Note: the PDK is modified. The flow below ran on ASAP7 with modified .lib files, in which the cells' delays, pin capacitances and power were randomly rescaled. The results are therefore not those of the original ASAP7. The other PDK files (.lef, .gds, wire RC) are unchanged.

$ cat config.mk
export PLATFORM = asap7
export DESIGN_NAME = instr_fetch_unit
export DESIGN_NICKNAME = d
export VERILOG_FILES = /design/src/rtl/instr_fetch_unit.sv
export SDC_FILE = /design/constraint.sdc
export NUM_CORES = 1
export LEC_CHECK = 0
export ABC_AREA = 1
export BUFFER_PORTS_ARGS = -buffer_cell BUFx4_ASAP7_75t_R
export CORE_UTILIZATION = 40
export CORNER = WC
export CTS_CLUSTER_SIZE = 40
export DETAILED_ROUTE_END_ITERATION = 16
export PLACE_DENSITY = 0.76
export SLEW_MARGIN = 20
export SYNTH_ARGS = -nofsm -noshare
export SYNTH_HDL_FRONTEND = slang
export SYNTH_SLANG_ARGS = --single-unit
export WC_NLDM_LIB_FILES = /design/modified/asap7sc7p5t_AO_RVT_SS_nldm_211120.lib /design/modified/asap7sc7p5t_INVBUF_RVT_SS_nldm_220122.lib /design/modified/asap7sc7p5t_OA_RVT_SS_nldm_211120.lib /design/modified/asap7sc7p5t_SIMPLE_RVT_SS_nldm_211120.lib /design/modified/asap7sc7p5t_SEQ_RVT_SS_nldm_220123.lib
$ cat constraint.sdc
# times in ps, capacitances in fF
create_clock -name clk -period 800 [get_ports clk]
set_input_delay 80 -clock clk [delete_from_list [all_inputs] [get_ports clk]]
set_output_delay 80 -clock clk [all_outputs]
set_load 5 [all_outputs]
$ cat src/rtl/instr_fetch_unit.sv
`timescale 1ns/1ps
// -----------------------------------------------------------------------------
// instr_fetch_unit
//
// Fetches one instruction at a time from instruction memory and holds it for
// the decode stage. The sequence is FETCH (one-cycle request), then WAIT (for
// the read ack), then HOLD (until decode takes the word). The next PC is
// either the sequential PC+4 or a word-aligned branch target.
// If the ack does not arrive within TIMEOUT wait cycles, the request is
// reissued at the same address and imem_timeout pulses for one cycle.
//
// Ports
//   clk          in   clock; all state changes on the rising edge
//   rst          in   synchronous, active-high reset
//   imem_req     out  read request (high for the single FETCH cycle)
//   imem_addr    out  [31:0] read address (= PC)
//   imem_ack     in   read data valid (only looked at in WAIT)
//   imem_rdata   in   [31:0] instruction word from memory
//   PCSrc        in   take the branch (sampled when decode consumes)
//   PCTarget     in   [31:0] branch/jump target
//   dec_ready    in   decode consumes the held instruction
//   instr_valid  out  Instr/op/funct fields are valid
//   Instr        out  [31:0] registered instruction word
//   op           out  [6:0]  Instr[6:0]
//   funct3       out  [2:0]  Instr[14:12]
//   funct7       out  Instr[30]
//   PC           out  [31:0] address of Instr
//   PCPlus4      out  [31:0] PC + 4 (wraps modulo 2^32)
//   imem_timeout out  one-cycle pulse in the cycle of a reissued request
// -----------------------------------------------------------------------------
module instr_fetch_unit #(
    parameter logic [31:0] RESET_PC = 32'h0000_0000,
    parameter logic [7:0]  TIMEOUT  = 8'd255
) (
    input  logic        clk,
    input  logic        rst,
    output logic        imem_req,
    output logic [31:0] imem_addr,
    input  logic        imem_ack,
    input  logic [31:0] imem_rdata,
    input  logic        PCSrc,
    input  logic [31:0] PCTarget,
    input  logic        dec_ready,
    output logic        instr_valid,
    output logic [31:0] Instr,
    output logic [6:0]  op,
    output logic [2:0]  funct3,
    output logic        funct7,
    output logic [31:0] PC,
    output logic [31:0] PCPlus4,
    output logic        imem_timeout
);

    localparam logic [31:0] NOP = 32'h0000_0013;

    // PEND is the fetch-pending state that reset parks in, so the request
    // stays low while rst is held and the first FETCH follows deassertion.
    typedef enum logic [1:0] {
        PEND  = 2'd0,
        FETCH = 2'd1,
        WAIT  = 2'd2,
        HOLD  = 2'd3
    } state_t;

    state_t      state_reg, state_next;
    logic [31:0] pc_reg, pc_next;
    logic [31:0] instr_reg, instr_next;
    logic [7:0]  cnt_reg, cnt_next;
    logic        timeout_reg, timeout_next;
    logic [31:0] pc_plus4;

    // Target low bits are dropped: fetch addresses are always word aligned.
    logic unused_target_bits;
    assign unused_target_bits = &{1'b0, PCTarget[1:0]};

    assign pc_plus4 = pc_reg + 32'd4;

    always_ff @(posedge clk) begin
        if (rst) begin
            state_reg   <= PEND;
            pc_reg      <= RESET_PC;
            instr_reg   <= NOP;
            cnt_reg     <= 8'd0;
            timeout_reg <= 1'b0;
        end else begin
            state_reg   <= state_next;
            pc_reg      <= pc_next;
            instr_reg   <= instr_next;
            cnt_reg     <= cnt_next;
            timeout_reg <= timeout_next;
        end
    end

    always_comb begin
        state_next   = state_reg;
        pc_next      = pc_reg;
        instr_next   = instr_reg;
        cnt_next     = cnt_reg;
        timeout_next = 1'b0;
        case (state_reg)
            PEND: begin
                state_next = FETCH;
                cnt_next   = 8'd0;
            end
            FETCH: begin
                // The counter holds the number of the current WAIT cycle, so
                // it starts at 1 on entry and equals TIMEOUT in the last one.
                state_next = WAIT;
                cnt_next   = 8'd1;
            end
            WAIT: begin
                // Ack is checked first so that an ack on the final wait
                // cycle wins over the reissue.
                if (imem_ack) begin
                    instr_next = imem_rdata;
                    state_next = HOLD;
                    cnt_next   = 8'd0;
                end else if (cnt_reg == TIMEOUT) begin
                    state_next   = FETCH;
                    cnt_next     = 8'd0;
                    timeout_next = 1'b1;
                end else begin
                    cnt_next = cnt_reg + 8'd1;
                end
            end
            HOLD: begin
                if (dec_ready) begin
                    pc_next    = PCSrc ? {PCTarget[31:2], 2'b00} : pc_plus4;
                    state_next = FETCH;
                end
            end
            default: begin
                state_next = PEND;
            end
        endcase
    end

    // Control outputs come straight from registers: no input reaches them
    // combinationally.
    assign imem_req     = (state_reg == FETCH);
    assign instr_valid  = (state_reg == HOLD);
    assign imem_timeout = timeout_reg;
    assign imem_addr    = pc_reg;
    assign PC           = pc_reg;
    assign PCPlus4      = pc_plus4;
    assign Instr        = instr_reg;
    assign op           = instr_reg[6:0];
    assign funct3       = instr_reg[14:12];
    assign funct7       = instr_reg[30];

endmodule

$ cat asap7_excerpts/config.mk
# From asap7/config.mk (excerpt)
# A value set with ?= is a default, which the design's own settings replace.
export DONT_USE_CELLS          = *x1p*_ASAP7* *xp*_ASAP7*
export DONT_USE_CELLS          += SDF* ICG*
export IO_PLACER_H             ?= M4
export IO_PLACER_V             ?= M5
export MIN_ROUTING_LAYER       ?= M2
export MIN_CLK_ROUTING_LAYER   ?= M4
export MAX_ROUTING_LAYER       ?= M7
$ cat asap7_excerpts/tech.lef
# From asap7/lef/asap7_tech_1x_201209.lef (excerpt)
LAYER M2
  TYPE ROUTING ;
  DIRECTION HORIZONTAL ;
  WIDTH 0.018 ;
  PITCH 0.045 0.036 ;
END M2
LAYER M3
  TYPE ROUTING ;
  DIRECTION VERTICAL ;
  PITCH 0.036 ;
  WIDTH 0.018 ;
END M3
LAYER M4
  TYPE ROUTING ;
  DIRECTION HORIZONTAL ;
  PITCH 0.048 ;
  WIDTH 0.024 ;
END M4
LAYER M5
  TYPE ROUTING ;
  DIRECTION VERTICAL ;
  PITCH 0.048 ;
  WIDTH 0.024 ;
END M5
LAYER M6
  TYPE ROUTING ;
  DIRECTION HORIZONTAL ;
  PITCH 0.064 ;
  WIDTH 0.032 ;
END M6
LAYER M7
  TYPE ROUTING ;
  DIRECTION VERTICAL ;
  PITCH 0.064 ;
  WIDTH 0.032 ;
  TYPE ROUTING ;
  DIRECTION VERTICAL ;
END M7
# From asap7/lef/asap7sc7p5t_28_R_1x_220121a.lef (excerpt)
SITE asap7sc7p5t
  CLASS CORE ;
  SIZE 0.054 BY 0.270 ;
END asap7sc7p5t
$ cat asap7_excerpts/setRC.tcl
# From asap7/setRC.tcl (excerpt)
# kohm/um and fF/um, for estimates until the routed wires are extracted.
set_layer_rc -layer M2 -resistance 4.62311E-02 -capacitance 1.84542E-01
set_layer_rc -layer M3 -resistance 3.63251E-02 -capacitance 1.53955E-01
set_layer_rc -layer M4 -resistance 2.03083E-02 -capacitance 1.89434E-01
set_layer_rc -layer M5 -resistance 1.93005E-02 -capacitance 1.71593E-01
set_layer_rc -layer M6 -resistance 1.18619E-02 -capacitance 1.76146E-01
set_layer_rc -layer M7 -resistance 1.25311E-02 -capacitance 1.47030E-01
set_wire_rc -signal -resistance 3.23151E-02 -capacitance 1.73323E-01
set_wire_rc -clock -resistance 5.13971E-02 -capacitance 1.44549E-01
$ cat asap7_excerpts/modified/cells.lib
/* modified .lib (not the original values) */
/* An excerpt, not the whole library; the values are the modified ones that the flow read. It holds,
   for a selection of cell families, the type with the most total area after synthesis of the first
   run. It also covers part of the worst setup path after layout of the first run. Delay tables are
   given for some arcs of that path, cut to the rows and columns near its slews and loads. The other
   tables are samples, cut to their first index points. All files have the units and conditions of
   the first. Everything else is left out. */
/* /design/modified/asap7sc7p5t_AO_RVT_SS_nldm_211120.lib (modified) */
library (asap7sc7p5t_AO_RVT_SS_nldm_211120) {
  delay_model : table_lookup;
  capacitive_load_unit (1,ff);
  leakage_power_unit : "1pW";
  time_unit : "1ps";
  voltage_unit : "1V";
  nom_voltage : 0.63;
  lu_table_template (delay_template_7x7_x1) {
    variable_1 : input_net_transition;
    variable_2 : total_output_net_capacitance;
  }
  power_lut_template (power_template_7x7_x1) {
    variable_1 : input_transition_time;
    variable_2 : total_output_net_capacitance;
  }
  cell (AOI21x1_ASAP7_75t_R) {
    area : 0.11664;
    leakage_power () {
      value : 1356.58;
    }
    pin (Y) {
      direction : output;
      function : "(!A1 * !B) + (!A2 * !B)";
      max_capacitance : 23.04;
      timing () {
        related_pin : "A1";
        timing_sense : negative_unate;
        timing_type : combinational;
        cell_rise (delay_template_7x7_x1) {
          index_1 ("20, 40");
          index_2 ("1.44, 2.88");
          values ( \
            "34.59, 48.7487", \
            "41.0743, 55.9253" \
          );
        }
      }
      internal_power () {
        related_pin : "B";
        when : "(!A1 * !A2)";
        rise_power (power_template_7x7_x1) {
          index_1 ("5, 10, 20");
          index_2 ("0.36, 0.72");
          values ( \
            "0.194632, 0.197016", \
            "0.191278, 0.192542", \
            "0.187407, 0.188651" \
          );
        }
      }
    }
    pin (A1) {
      direction : input;
      capacitance : 0.957388;
      rise_capacitance : 0.949353;
      fall_capacitance : 0.957388;
    }
    pin (A2) {
      direction : input;
      capacitance : 0.823377;
      rise_capacitance : 0.823377;
      fall_capacitance : 0.821286;
    }
    pin (B) {
      direction : input;
      capacitance : 0.991706;
      rise_capacitance : 0.991706;
      fall_capacitance : 0.989743;
    }
  }
}
/* /design/modified/asap7sc7p5t_INVBUF_RVT_SS_nldm_220122.lib (modified) */
library (asap7sc7p5t_INVBUF_RVT_SS_nldm_211120) {
  lu_table_template (delay_template_7x7_x1) {
    variable_1 : input_net_transition;
    variable_2 : total_output_net_capacitance;
  }
  cell (BUFx2_ASAP7_75t_R) {
    area : 0.0729;
    leakage_power () {
      value : 735.501;
    }
    pin (Y) {
      direction : output;
      function : "A";
      max_capacitance : 92.16;
    }
    pin (A) {
      direction : input;
      capacitance : 0.643255;
      rise_capacitance : 0.643255;
      fall_capacitance : 0.643096;
    }
  }
  cell (BUFx6f_ASAP7_75t_R) {
    area : 0.1458;
    pin (Y) {
      direction : output;
      function : "A";
      max_capacitance : 184.32;
      timing () {
        related_pin : "A";
        timing_sense : positive_unate;
        timing_type : combinational;
        cell_rise (delay_template_7x7_x1) {
          index_1 ("10, 20, 40, 80");
          index_2 ("2.88, 5.76");
          values ( \
            "38.1402, 44.6891", \
            "44.3535, 50.739", \
            "55.5548, 61.8997", \
            "71.3374, 78.013" \
          );
        }
      }
    }
    pin (A) {
      direction : input;
      capacitance : 1.42143;
      rise_capacitance : 1.42143;
      fall_capacitance : 1.41989;
    }
  }
  cell (INVx1_ASAP7_75t_R) {
    area : 0.04374;
    leakage_power () {
      value : 487.939;
    }
    pin (Y) {
      direction : output;
      function : "!A";
      max_capacitance : 46.08;
      timing () {
        related_pin : "A";
        timing_sense : negative_unate;
        timing_type : combinational;
        cell_rise (delay_template_7x7_x1) {
          index_1 ("5, 10, 20");
          index_2 ("0.72, 1.44, 2.88");
          values ( \
            "12.9168, 19.0103, 31.0423", \
            "15.2172, 21.3526, 33.3984", \
            "19.773, 26.0374, 38.1103" \
          );
        }
      }
    }
    pin (A) {
      direction : input;
      capacitance : 0.752396;
      rise_capacitance : 0.752396;
      fall_capacitance : 0.751546;
    }
  }
}
/* /design/modified/asap7sc7p5t_OA_RVT_SS_nldm_211120.lib (modified) */
library (asap7sc7p5t_OA_RVT_SS_nldm_211120) {
  lu_table_template (delay_template_7x7_x1) {
    variable_1 : input_net_transition;
    variable_2 : total_output_net_capacitance;
  }
  power_lut_template (power_template_7x7_x1) {
    variable_1 : input_transition_time;
    variable_2 : total_output_net_capacitance;
  }
  cell (OA21x2_ASAP7_75t_R) {
    area : 0.10206;
    leakage_power () {
      value : 1722.02;
    }
    pin (Y) {
      direction : output;
      function : "(A1 * B) + (A2 * B)";
      max_capacitance : 92.16;
      timing () {
        related_pin : "A1";
        timing_sense : positive_unate;
        timing_type : combinational;
        cell_rise (delay_template_7x7_x1) {
          index_1 ("5, 10, 20");
          index_2 ("1.44, 2.88");
          values ( \
            "40.1624, 47.8793", \
            "42.1988, 49.9263", \
            "46.7903, 54.4811" \
          );
        }
      }
      internal_power () {
        related_pin : "B";
        when : "(!A1 * A2)";
        rise_power (power_template_7x7_x1) {
          index_1 ("5, 10");
          index_2 ("1.44, 2.88");
          values ( \
            "0.117006, 0.122146", \
            "0.115369, 0.120328" \
          );
        }
      }
    }
    pin (A1) {
      direction : input;
      capacitance : 0.651516;
      rise_capacitance : 0.64558;
      fall_capacitance : 0.651516;
    }
    pin (A2) {
      direction : input;
      capacitance : 0.689513;
      rise_capacitance : 0.689513;
      fall_capacitance : 0.688524;
    }
    pin (B) {
      direction : input;
      capacitance : 0.675142;
      rise_capacitance : 0.675142;
      fall_capacitance : 0.667445;
    }
  }
}
/* /design/modified/asap7sc7p5t_SIMPLE_RVT_SS_nldm_211120.lib (modified) */
library (asap7sc7p5t_SIMPLE_RVT_SS_nldm_211120) {
  lu_table_template (delay_template_7x7_x1) {
    variable_1 : input_net_transition;
    variable_2 : total_output_net_capacitance;
  }
  cell (AND2x2_ASAP7_75t_R) {
    area : 0.08748;
    leakage_power () {
      value : 1445.41;
    }
    pin (Y) {
      direction : output;
      function : "(A * B)";
      max_capacitance : 92.16;
    }
    pin (A) {
      direction : input;
      capacitance : 0.528045;
      rise_capacitance : 0.528045;
      fall_capacitance : 0.515842;
    }
    pin (B) {
      direction : input;
      capacitance : 0.578658;
      rise_capacitance : 0.578068;
      fall_capacitance : 0.578658;
    }
  }
  cell (AND2x4_ASAP7_75t_R) {
    area : 0.1458;
    pin (Y) {
      direction : output;
      function : "(A * B)";
      max_capacitance : 184.32;
      timing () {
        related_pin : "B";
        timing_sense : positive_unate;
        timing_type : combinational;
        cell_fall (delay_template_7x7_x1) {
          index_1 ("10, 20, 40, 80");
          index_2 ("2.88, 5.76");
          values ( \
            "31.9901, 37.1372", \
            "35.9855, 41.116", \
            "43.8398, 48.8339", \
            "55.8687, 61.3123" \
          );
        }
      }
    }
    pin (A) {
      direction : input;
      capacitance : 1.12432;
      rise_capacitance : 1.12432;
      fall_capacitance : 1.10125;
    }
    pin (B) {
      direction : input;
      capacitance : 1.07955;
      rise_capacitance : 1.07891;
      fall_capacitance : 1.07955;
    }
  }
  cell (NAND2x1_ASAP7_75t_R) {
    area : 0.08748;
    leakage_power () {
      value : 826.119;
    }
    pin (Y) {
      direction : output;
      function : "(!A) + (!B)";
      max_capacitance : 46.08;
      timing () {
        related_pin : "A";
        timing_sense : negative_unate;
        timing_type : combinational;
        cell_rise (delay_template_7x7_x1) {
          index_1 ("5, 10");
          index_2 ("0.72, 1.44");
          values ( \
            "27.3241, 35.9882", \
            "30.3255, 39.064" \
          );
        }
      }
    }
    pin (A) {
      direction : input;
      capacitance : 0.934148;
      rise_capacitance : 0.934148;
      fall_capacitance : 0.901344;
    }
    pin (B) {
      direction : input;
      capacitance : 0.933688;
      rise_capacitance : 0.933596;
      fall_capacitance : 0.933688;
    }
  }
  cell (NOR2x1_ASAP7_75t_R) {
    area : 0.08748;
    leakage_power () {
      value : 595.113;
    }
    pin (Y) {
      direction : output;
      function : "(!A * !B)";
      max_capacitance : 46.08;
      timing () {
        related_pin : "B";
        timing_sense : negative_unate;
        timing_type : combinational;
        cell_fall (delay_template_7x7_x1) {
          index_1 ("80, 160, 320");
          index_2 ("0.72, 1.44");
          values ( \
            "45.1881, 57.0575", \
            "62.2707, 78.4608", \
            "87.0675, 109.034" \
          );
        }
      }
    }
    pin (A) {
      direction : input;
      capacitance : 1.10944;
      rise_capacitance : 1.07745;
      fall_capacitance : 1.10944;
    }
    pin (B) {
      direction : input;
      capacitance : 1.12767;
      rise_capacitance : 1.12767;
      fall_capacitance : 1.12564;
    }
  }
  cell (OR2x2_ASAP7_75t_R) {
    area : 0.08748;
    leakage_power () {
      value : 1218.66;
    }
    pin (Y) {
      direction : output;
      function : "(A) + (B)";
      max_capacitance : 92.16;
      timing () {
        related_pin : "B";
        timing_sense : positive_unate;
        timing_type : combinational;
        cell_rise (delay_template_7x7_x1) {
          index_1 ("40, 80, 160");
          index_2 ("1.44, 2.88");
          values ( \
            "52.5969, 59.9902", \
            "67.2336, 74.9425", \
            "87.7863, 95.9104" \
          );
        }
      }
    }
    pin (A) {
      direction : input;
      capacitance : 0.444652;
      rise_capacitance : 0.436764;
      fall_capacitance : 0.444652;
    }
    pin (B) {
      direction : input;
      capacitance : 0.457612;
      rise_capacitance : 0.457612;
      fall_capacitance : 0.456666;
    }
  }
  cell (TIELOx1_ASAP7_75t_R) {
    area : 0.04374;
    leakage_power () {
      value : 0.983164;
    }
    pin (L) {
      direction : output;
      function : "0";
    }
  }
  cell (XOR2x2_ASAP7_75t_R) {
    area : 0.16038;
    leakage_power () {
      value : 1349.53;
    }
    pin (Y) {
      direction : output;
      function : "(A * !B) + (!A * B)";
      max_capacitance : 92.16;
      timing () {
        related_pin : "A";
        timing_sense : positive_unate;
        timing_type : combinational;
        when : "!B";
        cell_rise (delay_template_7x7_x1) {
          index_1 ("5, 10, 20");
          index_2 ("1.44, 2.88");
          values ( \
            "57.9899, 68.7084", \
            "60.5469, 71.2425", \
            "64.9518, 75.647" \
          );
        }
      }
    }
    pin (A) {
      direction : input;
      capacitance : 0.787947;
      rise_capacitance : 0.728662;
      fall_capacitance : 0.787947;
    }
    pin (B) {
      direction : input;
      capacitance : 0.838075;
      rise_capacitance : 0.838075;
      fall_capacitance : 0.830631;
    }
  }
}
/* /design/modified/asap7sc7p5t_SEQ_RVT_SS_nldm_220123.lib (modified) */
library (asap7sc7p5t_SEQ_RVT_SS_nldm_220123) {
  lu_table_template (delay_template_7x7) {
    variable_1 : input_net_transition;
    variable_2 : total_output_net_capacitance;
  }
  power_lut_template (passive_power_template_7x1) {
    variable_1 : input_transition_time;
  }
  cell (DFFHQNx1_ASAP7_75t_R) {
    area : 0.2916;
    leakage_power () {
      value : 1353.74;
    }
    pin (QN) {
      direction : output;
      function : "IQN";
      max_capacitance : 46.08;
      timing () {
        related_pin : "CLK";
        timing_sense : non_unate;
        timing_type : rising_edge;
        cell_rise (delay_template_7x7) {
          index_1 ("20, 40, 80");
          index_2 ("2.88, 5.76");
          values ( \
            "127.609, 156.115", \
            "136.786, 165.287", \
            "150.776, 179.28" \
          );
        }
      }
    }
    pin (CLK) {
      direction : input;
      capacitance : 0.41984;
      rise_capacitance : 0.419773;
      fall_capacitance : 0.41984;
      internal_power () {
        when : "(!D * !QN)";
        fall_power (passive_power_template_7x1) {
          index_1 ("5, 10");
          values ( \
            "0.383607, 0.381819" \
          );
        }
      }
    }
    pin (D) {
      direction : input;
      capacitance : 0.493242;
      rise_capacitance : 0.493242;
      fall_capacitance : 0.487538;
    }
    ff (IQN,IQNN) {
      clocked_on : "CLK";
      next_state : "!D";
    }
  }
}
# results with the modified .lib
### Cells and area after synthesis of the first run, for the excerpt's cell types

Cells by type:

| library cell | count | total area (um^2) |
|---|---|---|
| DFFHQNx1 | 73 | 21.287 |
| AOI21x1 | 62 | 7.232 |
| OA21x2 | 62 | 6.328 |
| AND2x2 | 52 | 4.549 |
| BUFx2 | 62 | 4.520 |
| INVx1 | 78 | 3.412 |
| NOR2x1 | 35 | 3.062 |
| OR2x2 | 20 | 1.750 |
| XOR2x2 | 7 | 1.123 |
| NAND2x1 | 9 | 0.787 |
| AND2x4 | 4 | 0.583 |
| BUFx6f | 4 | 0.583 |
| TIELOx1 | 1 | 0.044 |
| types not in the excerpt (16) | 140 | 13.443 |
| all cells | 609 | 68.701 |

### Worst setup path after layout of the first run, arc by arc

Extracted parasitics: loads include the wires, and delays are computed at the effective capacitance, not at the whole load.

| launch | value |
|---|---|
| path type | reg-to-output |
| clock arrival at the launching flip-flop | 179.5 ps |

Arcs:

| library cell | timing arc | transitions | input wire delay (ps) | slew at the input (ps) | load (fF) | cell delay (ps) |
|---|---|---|---|---|---|---|
| DFFHQNx1 | CLK to QN | rise to rise | 0.0 | 67.0 | 4.75 | 164.5 |
| NOR2x1 | B to Y | rise to fall | 0.6 | 117.3 | 1.42 | 66.6 |
| AND2x2 | A to Y | fall to fall | 0.2 | 67.1 | 4.68 | 66.9 |
| AND2x4 | B to Y | fall to fall | 0.5 | 37.5 | 2.49 | 42.1 |
| AND2x4 | B to Y | fall to fall | 0.1 | 15.7 | 5.15 | 38.2 |
| AOI21x1 | A1 to Y | fall to rise | 0.2 | 23.6 | 1.68 | 38.1 |
| OR2x2 | B to Y | rise to rise | 0.1 | 60.1 | 2.17 | 63.6 |
| BUFx6f | A to Y | rise to rise | 0.5 | 32.7 | 5.16 | 56.3 |

| at the end point | value |
|---|---|
| arrival time | 718.4 ps |
| data required time | 720.0 ps |
| path slack | 1.6 ps |

# results with the modified .lib
==> qor.csv, run 1 <==
stage;metric;value;unit
finish;instances_no_fill;980;
clocking;clkLatencyLatePin;178;ps
global_routing;grt_pass1_wl;2800;um
worst_setup_path;start_kind;flip-flop;
pwr;finalPower;0.000216;W
logic_synthesis;synth.top_cell.area_share;31.0;%
logic_synthesis;ys_top_cells_by_area;DFFHQNx1 31%, AOI21x1 11%, OA21x2 9.2%, AND2x2 6.6%, BUFx2 6.6%;
worst_setup_path;rr_startpoint;PC[12];
timing;grt_setup_unrepaired;yes;
clocking;cts_sinks;73;
place;place.gp.congestion;0.570;
timing;drv_slew;0;
route;dr.first_iter.drc_count;89;
floorplan;die_x;15.1;um
timing;fmax;1.25;GHz
logic_synthesis;yosysTopAreaCell;DFFHQNx1;
floorplan;die-area;228;um2
logic_synthesis;synth_seq_cells;73;
pwr;power_density;2160;nW/um2
worst_setup_path;crit_arrival;718;ps
logic_synthesis;ys_types;29;
timing;setup_violations;0;
clocking;cts-htree-levels;3;
global_routing;grt_use_total;9.45;%
route;viasPerCell;6.23;
route;route.layer.m2.wl;608;um
clocking;clk_pin_slew;67;ps
place;numPortBuffers;202;
worst_setup_path;crit_end;PCPlus4[23];
clocking;cts_root_buf;BUFx4;
finish;largest_reg_flops;32;
floorplan;initial_utilization;40.6;%
worst_setup_path;r2r_cells;9;
finish;fin_nets;948;
timing;worst_pin_slew;221;ps
finish;fillers;817;
logic_synthesis;ys_warn_count;1;
logic_synthesis;syn_area;68.7;um2
worst_setup_path;required;720;ps
worst_setup_path;reg2reg_to;PC[26];
logic_synthesis;ys_seq_area_share;31.0;%
global_routing;grt_max_degree;37;
logic_synthesis;synthCells;609;
logic_synthesis;yosys_most_used_dff;DFFHQNx1;
timing;slew_headroom;30.8;%
timing;finClkSkew;13.3;ps
floorplan;num_io_pins;211;
place;dp_hpwl;1370;um
timing;post-route-period-util;99.8;%
global_routing;grt_pass1_vias;5978;
worst_setup_path;path_class;reg -> out;
route;wl_m4;179;um
place;place_inst;844;
logic_synthesis;synth_common_cells;78 x INVx1, 73 x DFFHQNx1, 62 x AOI21x1, 62 x BUFx2, 62 x OA21x2;
global_routing;grt_overflow_total;0;
timing;fin_crit;798;ps
worst_setup_path;r2r_slack;165;ps
route;detail_route.first_pass.iterations;4;
route;vias;6105;
status;status;completed;
timing;hold_viol;0;
run;cap_viol_max_count;0;
logic_synthesis;avgSynthCellArea;0.113;um2
min_path;hp-class;in -> reg;
logic_synthesis;ys_async_sr_fraction;0;%
finish;area_growth;45.4;%
clocking;cts_tree;built;
route;m3_length;926;um
worst_setup_path;startpoint;PC[12];
route;drt-total-wl;1820;um
route;ant_nets;0;
floorplan;placementRows;48;
clocking;cts_buffer_depth;2;
worst_setup_path;cp-end-kind;output pin;
finish;layout-drive-gt1-share;58.6;%
floorplan;die_y;15.1;um
pwr;p_leak;932;nW
floorplan;coreArea;169;um2
route;wl_per_cell;1.86;um
pwr;peakVddDrop;0.000766;V
finish;n_antenna_cell;0;
worst_setup_path;crit_fanout;5;
clocking;cts_buffers;9;
logic_synthesis;yosysMostFrequentCell;INVx1;
route;drc;0;
[power breakdown]
group / internal, W / switching, W / leakage (nW)
Combinational: 0.0000367 / 0.0000412 / 838
Sequential: 0.0000789 / 0.00000405 / 82.5
Clock: 0.0000208 / 0.0000337 / 11.7
[critical path: stages, from the launching register on]
cell and delay, ps:
DFFHQNx1 165, NOR2x1 67, AND2x2 67, AND2x4 42
AND2x4 38, AOI21x1 38, OR2x2 64, BUFx6f 56
[how the worst min path moves through the flow]
stage	slack, ps	end	depth (start not counted)	from
3_5_place_dp	114	Instr[4]	1	Instr[4]
2_1_floorplan	100	state_reg[0]	2	dec_ready
5_1_grt	-0.5	Instr[12]	3	imem_rdata[12]
3_3_place_gp	113	Instr[0]	1	Instr[0]
4_1_cts	4	state_reg[0]	4	dec_ready
6_report	11	state_reg[0]	4	dec_ready
[metrics by stage]
stage / setup TNS, ps / utilization [%] / cell area (um2) / hold slack [ps] / setup WS [ps]
floorplan: 0 / - / 68.9 / 100 / 150
global placement: 0 / 51.5 / 87.2 / 113 / 138
detailed placement: 0 / 51.5 / 87.2 / 114 / 136
CTS: -140 / 57.5 / 97.3 / 3.61 / -23.5
global route: -323 / 59.0 / 99.9 / -0.537 / -27.0
finish: 0 / 59.0 / 99.9 / 11.4 / 1.59
[timing repair]
action                                  4_1_cts  5_1_grt
pin swaps                                    35       30
endpoints found under the setup margin       22       23
gates cloned                                  0        1
setup buffers                                37       18
resized for setup                            58       12
hold endpoints to repair                     57        5
hold buffers                                 57        5
[layout by cell type (no fill, tap or decap), drive strengths merged]
cell type | netlist | final
OAI22 | 1 | 1
AOI21 | 62 | 62
AND3 | 40 | 40
OAI21 | 23 | 23
XOR2 | 7 | 7
AO21 | 48 | 48
OR2 | 20 | 20
NOR2 | 36 | 36
AND2 | 56 | 57
OA211 | 1 | 1
NAND2 | 10 | 10
BUF | 74 | 337
OA21 | 62 | 62
AND4 | 7 | 7
OR3 | 1 | 1
TIELO | 1 | 6
INV | 86 | 92
AOI221 | 1 | 1
DFFHQN | 73 | 73
[kinds of logic after synthesis]
logic type                synth area share, %
buffers and inverters                    14.2
xor gates and xnor gates                 1.63
other                                  0.0637
and+or+nand+nor                          22.6
AOI/OAI and AO/OA                        30.4
DFF                                      31.0
[metal layers]
| layer | vias to the layer above | global-route usage (%) | share of wire [%] |
|---|---|---|---|
| M7 | - | 0 | 0 |
| M6 | 0 | 0 | 0 |
| M5 | 0 | 4.13 | 5.7 |
| M4 | 135 | 2.95 | 9.8 |
| M3 | 396 | 20.2 | 51 |
| M2 | 3113 | 18.5 | 33 |
| M1 | 2461 | - | - |
[area by class of cell]
type | instances | area, um2 | area share [%]
multi-input cells | 376 | 39.0 | 39.1
inverters | 86 | 3.95 | 3.96
clock buffers | 10 | 1.04 | 1.04
repair buffers | 327 | 31.0 | 31.0
clock inverters | 6 | 0.481 | 0.482
flip-flops and latches | 73 | 21.3 | 21.4
tie cells | 6 | 0.262 | 0.263
well taps | 96 | 2.80 | 2.80
No activity file was read; power rests on OpenSTA's default activity.
==> inputs of run 2 (changes only) <==
--- a/config.mk
+++ b/config.mk
@@ -5,13 +5,12 @@
 export SDC_FILE = /design/constraint.sdc
 export NUM_CORES = 1
 export LEC_CHECK = 0
-export ABC_AREA = 1
 export BUFFER_PORTS_ARGS = -buffer_cell BUFx4_ASAP7_75t_R
 export CORE_UTILIZATION = 40
 export CORNER = WC
 export CTS_CLUSTER_SIZE = 40
 export DETAILED_ROUTE_END_ITERATION = 16
-export PLACE_DENSITY = 0.76
+export PLACE_DENSITY = 0.77
 export SLEW_MARGIN = 20
 export SYNTH_ARGS = -nofsm -noshare
 export SYNTH_HDL_FRONTEND = slang
# results with the modified .lib
==> qor.csv, run 2 <==
stage;metric;value;unit
place;place_ws;4.30;ps
floorplan;placementRows;45;
floorplan;die_y;14.4;um
worst_setup_path;required;720;ps
floorplan;coreArea;150;um2
place;numPortBuffers;202;
timing;setup_violations;25;
global_routing;grt_pass1_wl;2650;um
global_routing;grt_pass1_vias;5414;
global_routing;grt_use_total;9.82;%
clocking;cts_root_buf;BUFx4;
pwr;power_density;2120;nW/um2
timing;drv_slew;0;
logic_synthesis;yosys_most_used_dff;DFFHQNx1;
pwr;seqPwrFrac;42.6;%
pwr;power.internal;0.000128;W
logic_synthesis;yosysTopAreaCell;DFFHQNx1;
clocking;cts_buffer_depth;2;
pwr;p_leak;783;nW
global_routing;grt_use_m4;4.60;%
clocking;cts_buffers;9;
global_routing;grt_max_degree;65;
timing;grt_setup_unrepaired;yes;
timing;slew_headroom;45.5;%
min_path;hp-class;in -> reg;
timing;setup_tns;-2535;ps
worst_setup_path;r2r_cells;8;
finish;fillers;717;
finish;n_antenna_cell;0;
global_routing;gr-usage-m2;21.5;%
timing;worst_pin_slew;174;ps
pwr;switching_power;0.0000599;W
logic_synthesis;avgSynthCellArea;0.116;um2
min_path;whs_path_depth;3;
clocking;cts_sinks;73;
finish;instances_no_fill;852;
route;dr.first_iter.drc_count;100;
logic_synthesis;ys_warn_count;1;
timing;worst_slack;-158;ps
timing;finClkSkew;13.8;ps
worst_setup_path;start_kind;flip-flop;
worst_setup_path;crit_arrival;878;ps
worst_setup_path;crit_fanout;5;
clocking;clk_pin_slew;58;ps
pwr;finalPower;0.000188;W
place;dp_hpwl;1280;um
finish;area_growth;44.8;%
finish;final_common_cell;BUFx4;
floorplan;num_io_pins;211;
pwr;peakVddDrop;0.000662;V
status;violations;setup timing;
finish;fin_nets;826;
worst_setup_path;cp-end-kind;output pin;
pwr;power_frac_comb;30.1;%
finish;largest_reg_flops;32;
timing;hold_viol;0;
route;vias;5562;
finish;mostFrequentLayoutCells;190 x BUFx4, 76 x INVx1, 76 x BUFx2;
route;wl_per_cell;1.96;um
route;detail_route.first_pass.iterations;4;
floorplan;die_x;14.4;um
floorplan;die-area;207;um2
logic_synthesis;synth_seq_cells;73;
run;cap_viol_max_count;0;
route;ant_nets;0;
route;viasPerCell;6.53;
floorplan;initial_utilization;41.0;%
logic_synthesis;synthCells;531;
pwr;clkPwrFrac;27.2;%
clocking;cts-htree-levels;3;
logic_synthesis;syn_area;61.4;um2
worst_setup_path;path_class;reg -> out;
route;drc;0;
finish;final_util;59.4;%
finish;layout-drive-gt1-share;55.0;%
place;place.gp.congestion;0.565;
logic_synthesis;synth_common_cells;77 x BUFx2, 77 x INVx1, 73 x DFFHQNx1;
clocking;cts_tree;built;
timing;fmax;1.04;GHz
place;place_inst;777;
logic_synthesis;ys_types;31;
status;status;finished with violations;
route;drt-total-wl;1670;um
global_routing;grt_overflow_total;0;
pwr;p_sw_share;31.8;%
timing;post-route-period-util;120;%
logic_synthesis;ys_async_sr_fraction;0;%
clocking;clkLatencyLatePin;177;ps
global_routing;grt.busiest_layer;M2;
timing;fin_crit;958;ps
logic_synthesis;ys_seq_area_share;34.7;%
logic_synthesis;ys_top_cells_by_area;DFFHQNx1 35%, BUFx2 9.1%, OA211x2 8.4%, AO21x1 7.3%, NAND2x1 5.8%;
logic_synthesis;synth.top_cell.area_share;34.7;%
global_routing;m3_usage;18.5;%
[run 2: routing by layer]
metal  up-vias  wire, um
M7           -         0
M6           0         0
M5           2        82
M4         109       195
M3         420       767
M2        2851       621
M1        2180         -
[run 2: logic make-up (layout without fill, tap and decap cells)]
family          Yosys count  after routing  share of synthesized area (%)
xor+xnor                 17             17                           4.47
flops                    73             73                           34.7
other cells               1              6                         0.0713
compound gates          136            136                           23.6
simple gates            148            148                           22.3
buf+inv                 156            382                           14.9
[run 2: per-stage QoR]
stage	instance area, um2	hold WS (ps)
after floorplan	61.7	109
after global placement	81.6	136
after detailed placement	81.6	137
after CTS	88.2	4.93
after global routing	88.9	2.93
final	88.9	15.9
[run 2: final cells by class]
| class | instances | area, um2 | share of cell area, % |
|---|---|---|---|
| clock buffer | 14 | 1.37 | 1.54 |
| clock inverter | 2 | 0.102 | 0.115 |
| inverter | 77 | 3.41 | 3.84 |
| multi-input combinational | 301 | 31.3 | 35.2 |
| sequential | 73 | 21.3 | 24.0 |
| tap | 90 | 2.62 | 2.95 |
| tie | 6 | 0.262 | 0.295 |
| timing repair buffer | 289 | 28.5 | 32.1 |
[run 2: timing repair]
action / 4_1_cts / 5_1_grt
hold endpoints to repair: 33 / 1
resized for setup: 49 / 7
pin swaps: 23 / 13
setup endpoints to repair: 24 / 27
setup buffers: 21 / 6
hold buffers: 32 / 1
cloned: 0 / 0
[run 2: power groups by stage]
stage	clock (W)	combinational (W)	sequential [W]
global placement	0	0.0000525	0.0000832
floorplan	0	0.0000335	0.0000834
CTS	0.0000523	0.0000567	0.0000802
global route	0.0000551	0.0000589	0.0000807
detailed placement	0	0.0000528	0.0000834
finish	0.0000513	0.0000568	0.0000803
[run 2: path summary, 6_finish.rpt]
path | from | slack [ps] | to
worst min-delay path | PCTarget[26] | 16 | PC[26]
worst max-delay path | PC[2] | -158 | PCPlus4[31]
worst max register to register | PC[2] | 19 | PC[23]
worst min register to register | cnt_reg[7] | 138 | cnt_reg[7]
[run 2: critical path: stages, from the launching register on]
cell	delay, ps
DFFHQNx2	138
OR4x2	121
OR3x1	97
OR3x2	96
NOR3x1	60
XNOR2x2	128
BUFx6f	64
==> inputs of run 3 (changes only) <==
--- a/config.mk
+++ b/config.mk
@@ -10,6 +10,7 @@
 export CORNER = WC
 export CTS_CLUSTER_SIZE = 40
 export DETAILED_ROUTE_END_ITERATION = 16
+export GPL_TIMING_DRIVEN = 0
 export PLACE_DENSITY = 0.77
 export SLEW_MARGIN = 20
 export SYNTH_ARGS = -nofsm -noshare
# results with the modified .lib
==> qor.csv, run 3 (synthesized netlist as in run 2, its figures left out) <==
stage;metric;value;unit
finish;instances_no_fill;902;
global_routing;grt_max_degree;16;
place;place.gp.congestion;0.577;
timing;finClkSkew;12.4;ps
pwr;peakVddDrop;0.000887;V
global_routing;grt_use_m4;4.79;%
timing;post-route-period-util;121;%
min_path;hp-class;in -> reg;
route;ant_nets;0;
global_routing;grt.busiest_layer;M2;
timing;hold_viol;0;
timing;slew_headroom;51.1;%
floorplan;num_io_pins;211;
clocking;clk_pin_slew;69;ps
finish;fin_nets;876;
route;dr.first_iter.drc_count;167;
route;route.layer.m2.wl;666;um
place;place_ws;-106;ps
route;drc;0;
finish;layout-drive-gt1-share;58.1;%
floorplan;die_y;14.4;um
route;m3_length;861;um
timing;hold_ws;9.91;ps
global_routing;grt_use_total;10.5;%
floorplan;coreArea;150;um2
place;numPortBuffers;200;
global_routing;grt_pass1_wl;2790;um
timing;setup_violations;27;
worst_setup_path;critPathMaxStageDelay;147;ps
worst_setup_path;cp.buffers_inverters;1;
finish;mostFrequentLayoutCells;188 x BUFx4, 127 x BUFx2, 77 x INVx1;
pwr;p_leak;832;nW
floorplan;placementRows;45;
timing;grt_setup_unrepaired;yes;
route;viasPerCell;6.60;
timing;setup_tns;-3111;ps
place;dp_hpwl;1410;um
global_routing;grt_overflow_total;0;
global_routing;m3_usage;20.5;%
clocking;cts-htree-levels;3;
global_routing;gr-usage-m2;22.8;%
clocking;cts_root_buf;BUFx4;
place;place_inst;826;
floorplan;die-area;207;um2
route;wl_per_cell;2.06;um
timing;worst_slack;-167;ps
timing;worst_pin_slew;157;ps
finish;area_growth;51.7;%
floorplan;initial_utilization;41.0;%
global_routing;grt_pass1_vias;5421;
timing;drv_slew;0;
clocking;cts_buffer_depth;2;
worst_setup_path;cpMostUsedCell;OR3x2;
clocking;cts_sinks;73;
route;detail_route.first_pass.iterations;3;
worst_setup_path;cp-end-kind;output pin;
finish;n_antenna_cell;0;
worst_setup_path;start_kind;flip-flop;
finish;largest_reg_flops;32;
pwr;power_density;2150;nW/um2
clocking;cts_tree;built;
worst_setup_path;critPathSlowestCell;DFFHQNx2;
clocking;cts_buffers;9;
worst_setup_path;crit_arrival;887;ps
route;wl_m4;248;um
worst_setup_path;crit_family;simple AND/OR/NAND/NOR gates;
route;drt-total-wl;1860;um
worst_setup_path;required;720;ps
worst_setup_path;path_cells;OR4x2, OR3x2, OR3x2, NOR3x2, XNOR2x2, BUFx6f;
route;vias;5950;
status;violations;setup timing;
timing;fin_crit;967;ps
status;status;finished with violations;
clocking;clkLatencyLatePin;180;ps
timing;fmax;1.03;GHz
worst_setup_path;crit_fanout;5;
run;cap_viol_max_count;0;
finish;final_common_cell;BUFx4;
floorplan;die_x;14.4;um
worst_setup_path;path_class;reg -> out;
[run 3: where the power goes]
part / switching, W / total (W) / internal (W)
clock: 0.0000352 / 0.0000599 / 0.0000247
sequential: 0.00000369 / 0.0000807 / 0.0000770
combinational: 0.0000299 / 0.0000598 / 0.0000293
[run 3: worst register-to-register path, stage by stage (launching register included)]
cell and delay, ps:
DFFHQNx2 147, OR4x2 116, BUFx6f 71, OR2x6 68
OR3x1 74, OR4x1 106, BUFx2 75, BUFx2 55
AOI211x1 37, OA21x2 64
[run 3: final timing paths]
| check | cells after the start | endpoint | slack (ps) | from |
|---|---|---|---|---|
| max | 6 | PCPlus4[31] | -167 | PC[2] |
| max reg2reg | 9 | PC[23] | -30 | PC[2] |
| min | 3 | PC[25] | 10 | PCTarget[25] |
| min reg2reg | 2 | cnt_reg[7] | 138 | cnt_reg[7] |
[run 3: metal layers]
metal,share of wire (%),vias to the layer above
M1,-,2280
M2,36,3054
M3,46,510
M4,13,104
M5,4.4,2
M6,0,0
M7,0,-
[run 3: layout make-up]
cell class	instances	area, um2
inverter	77	3.37
tie	6	0.262
sequential	73	21.3
clock buffer	10	1.18
fill	716	56.5
timing repair buffer	262	26.5
multi-input combinational	301	31.6
tap	90	2.62
buffer	77	5.63
clock inverter	6	0.539
[run 3: timing repair]
action | 4_1_cts | 5_1_grt
cloned | 0 | 0
endpoints found under the setup margin | 43 | 26
hold endpoints to repair | 31 | 1
pin swaps | 24 | 15
hold buffers | 30 | 1
gates resized for setup | 59 | 15
setup buffers | 22 | 10
[run 3: per-stage QoR]
step,utilization (%),cell area (um2),total power (W)
after floorplan,-,61.7,0.000117
after global placement,56.6,84.7,0.000138
after detailed placement,56.6,84.7,0.000139
after CTS,61.4,91.9,0.000200
after global routing,62.3,93.1,0.000206
final,62.3,93.1,0.000201
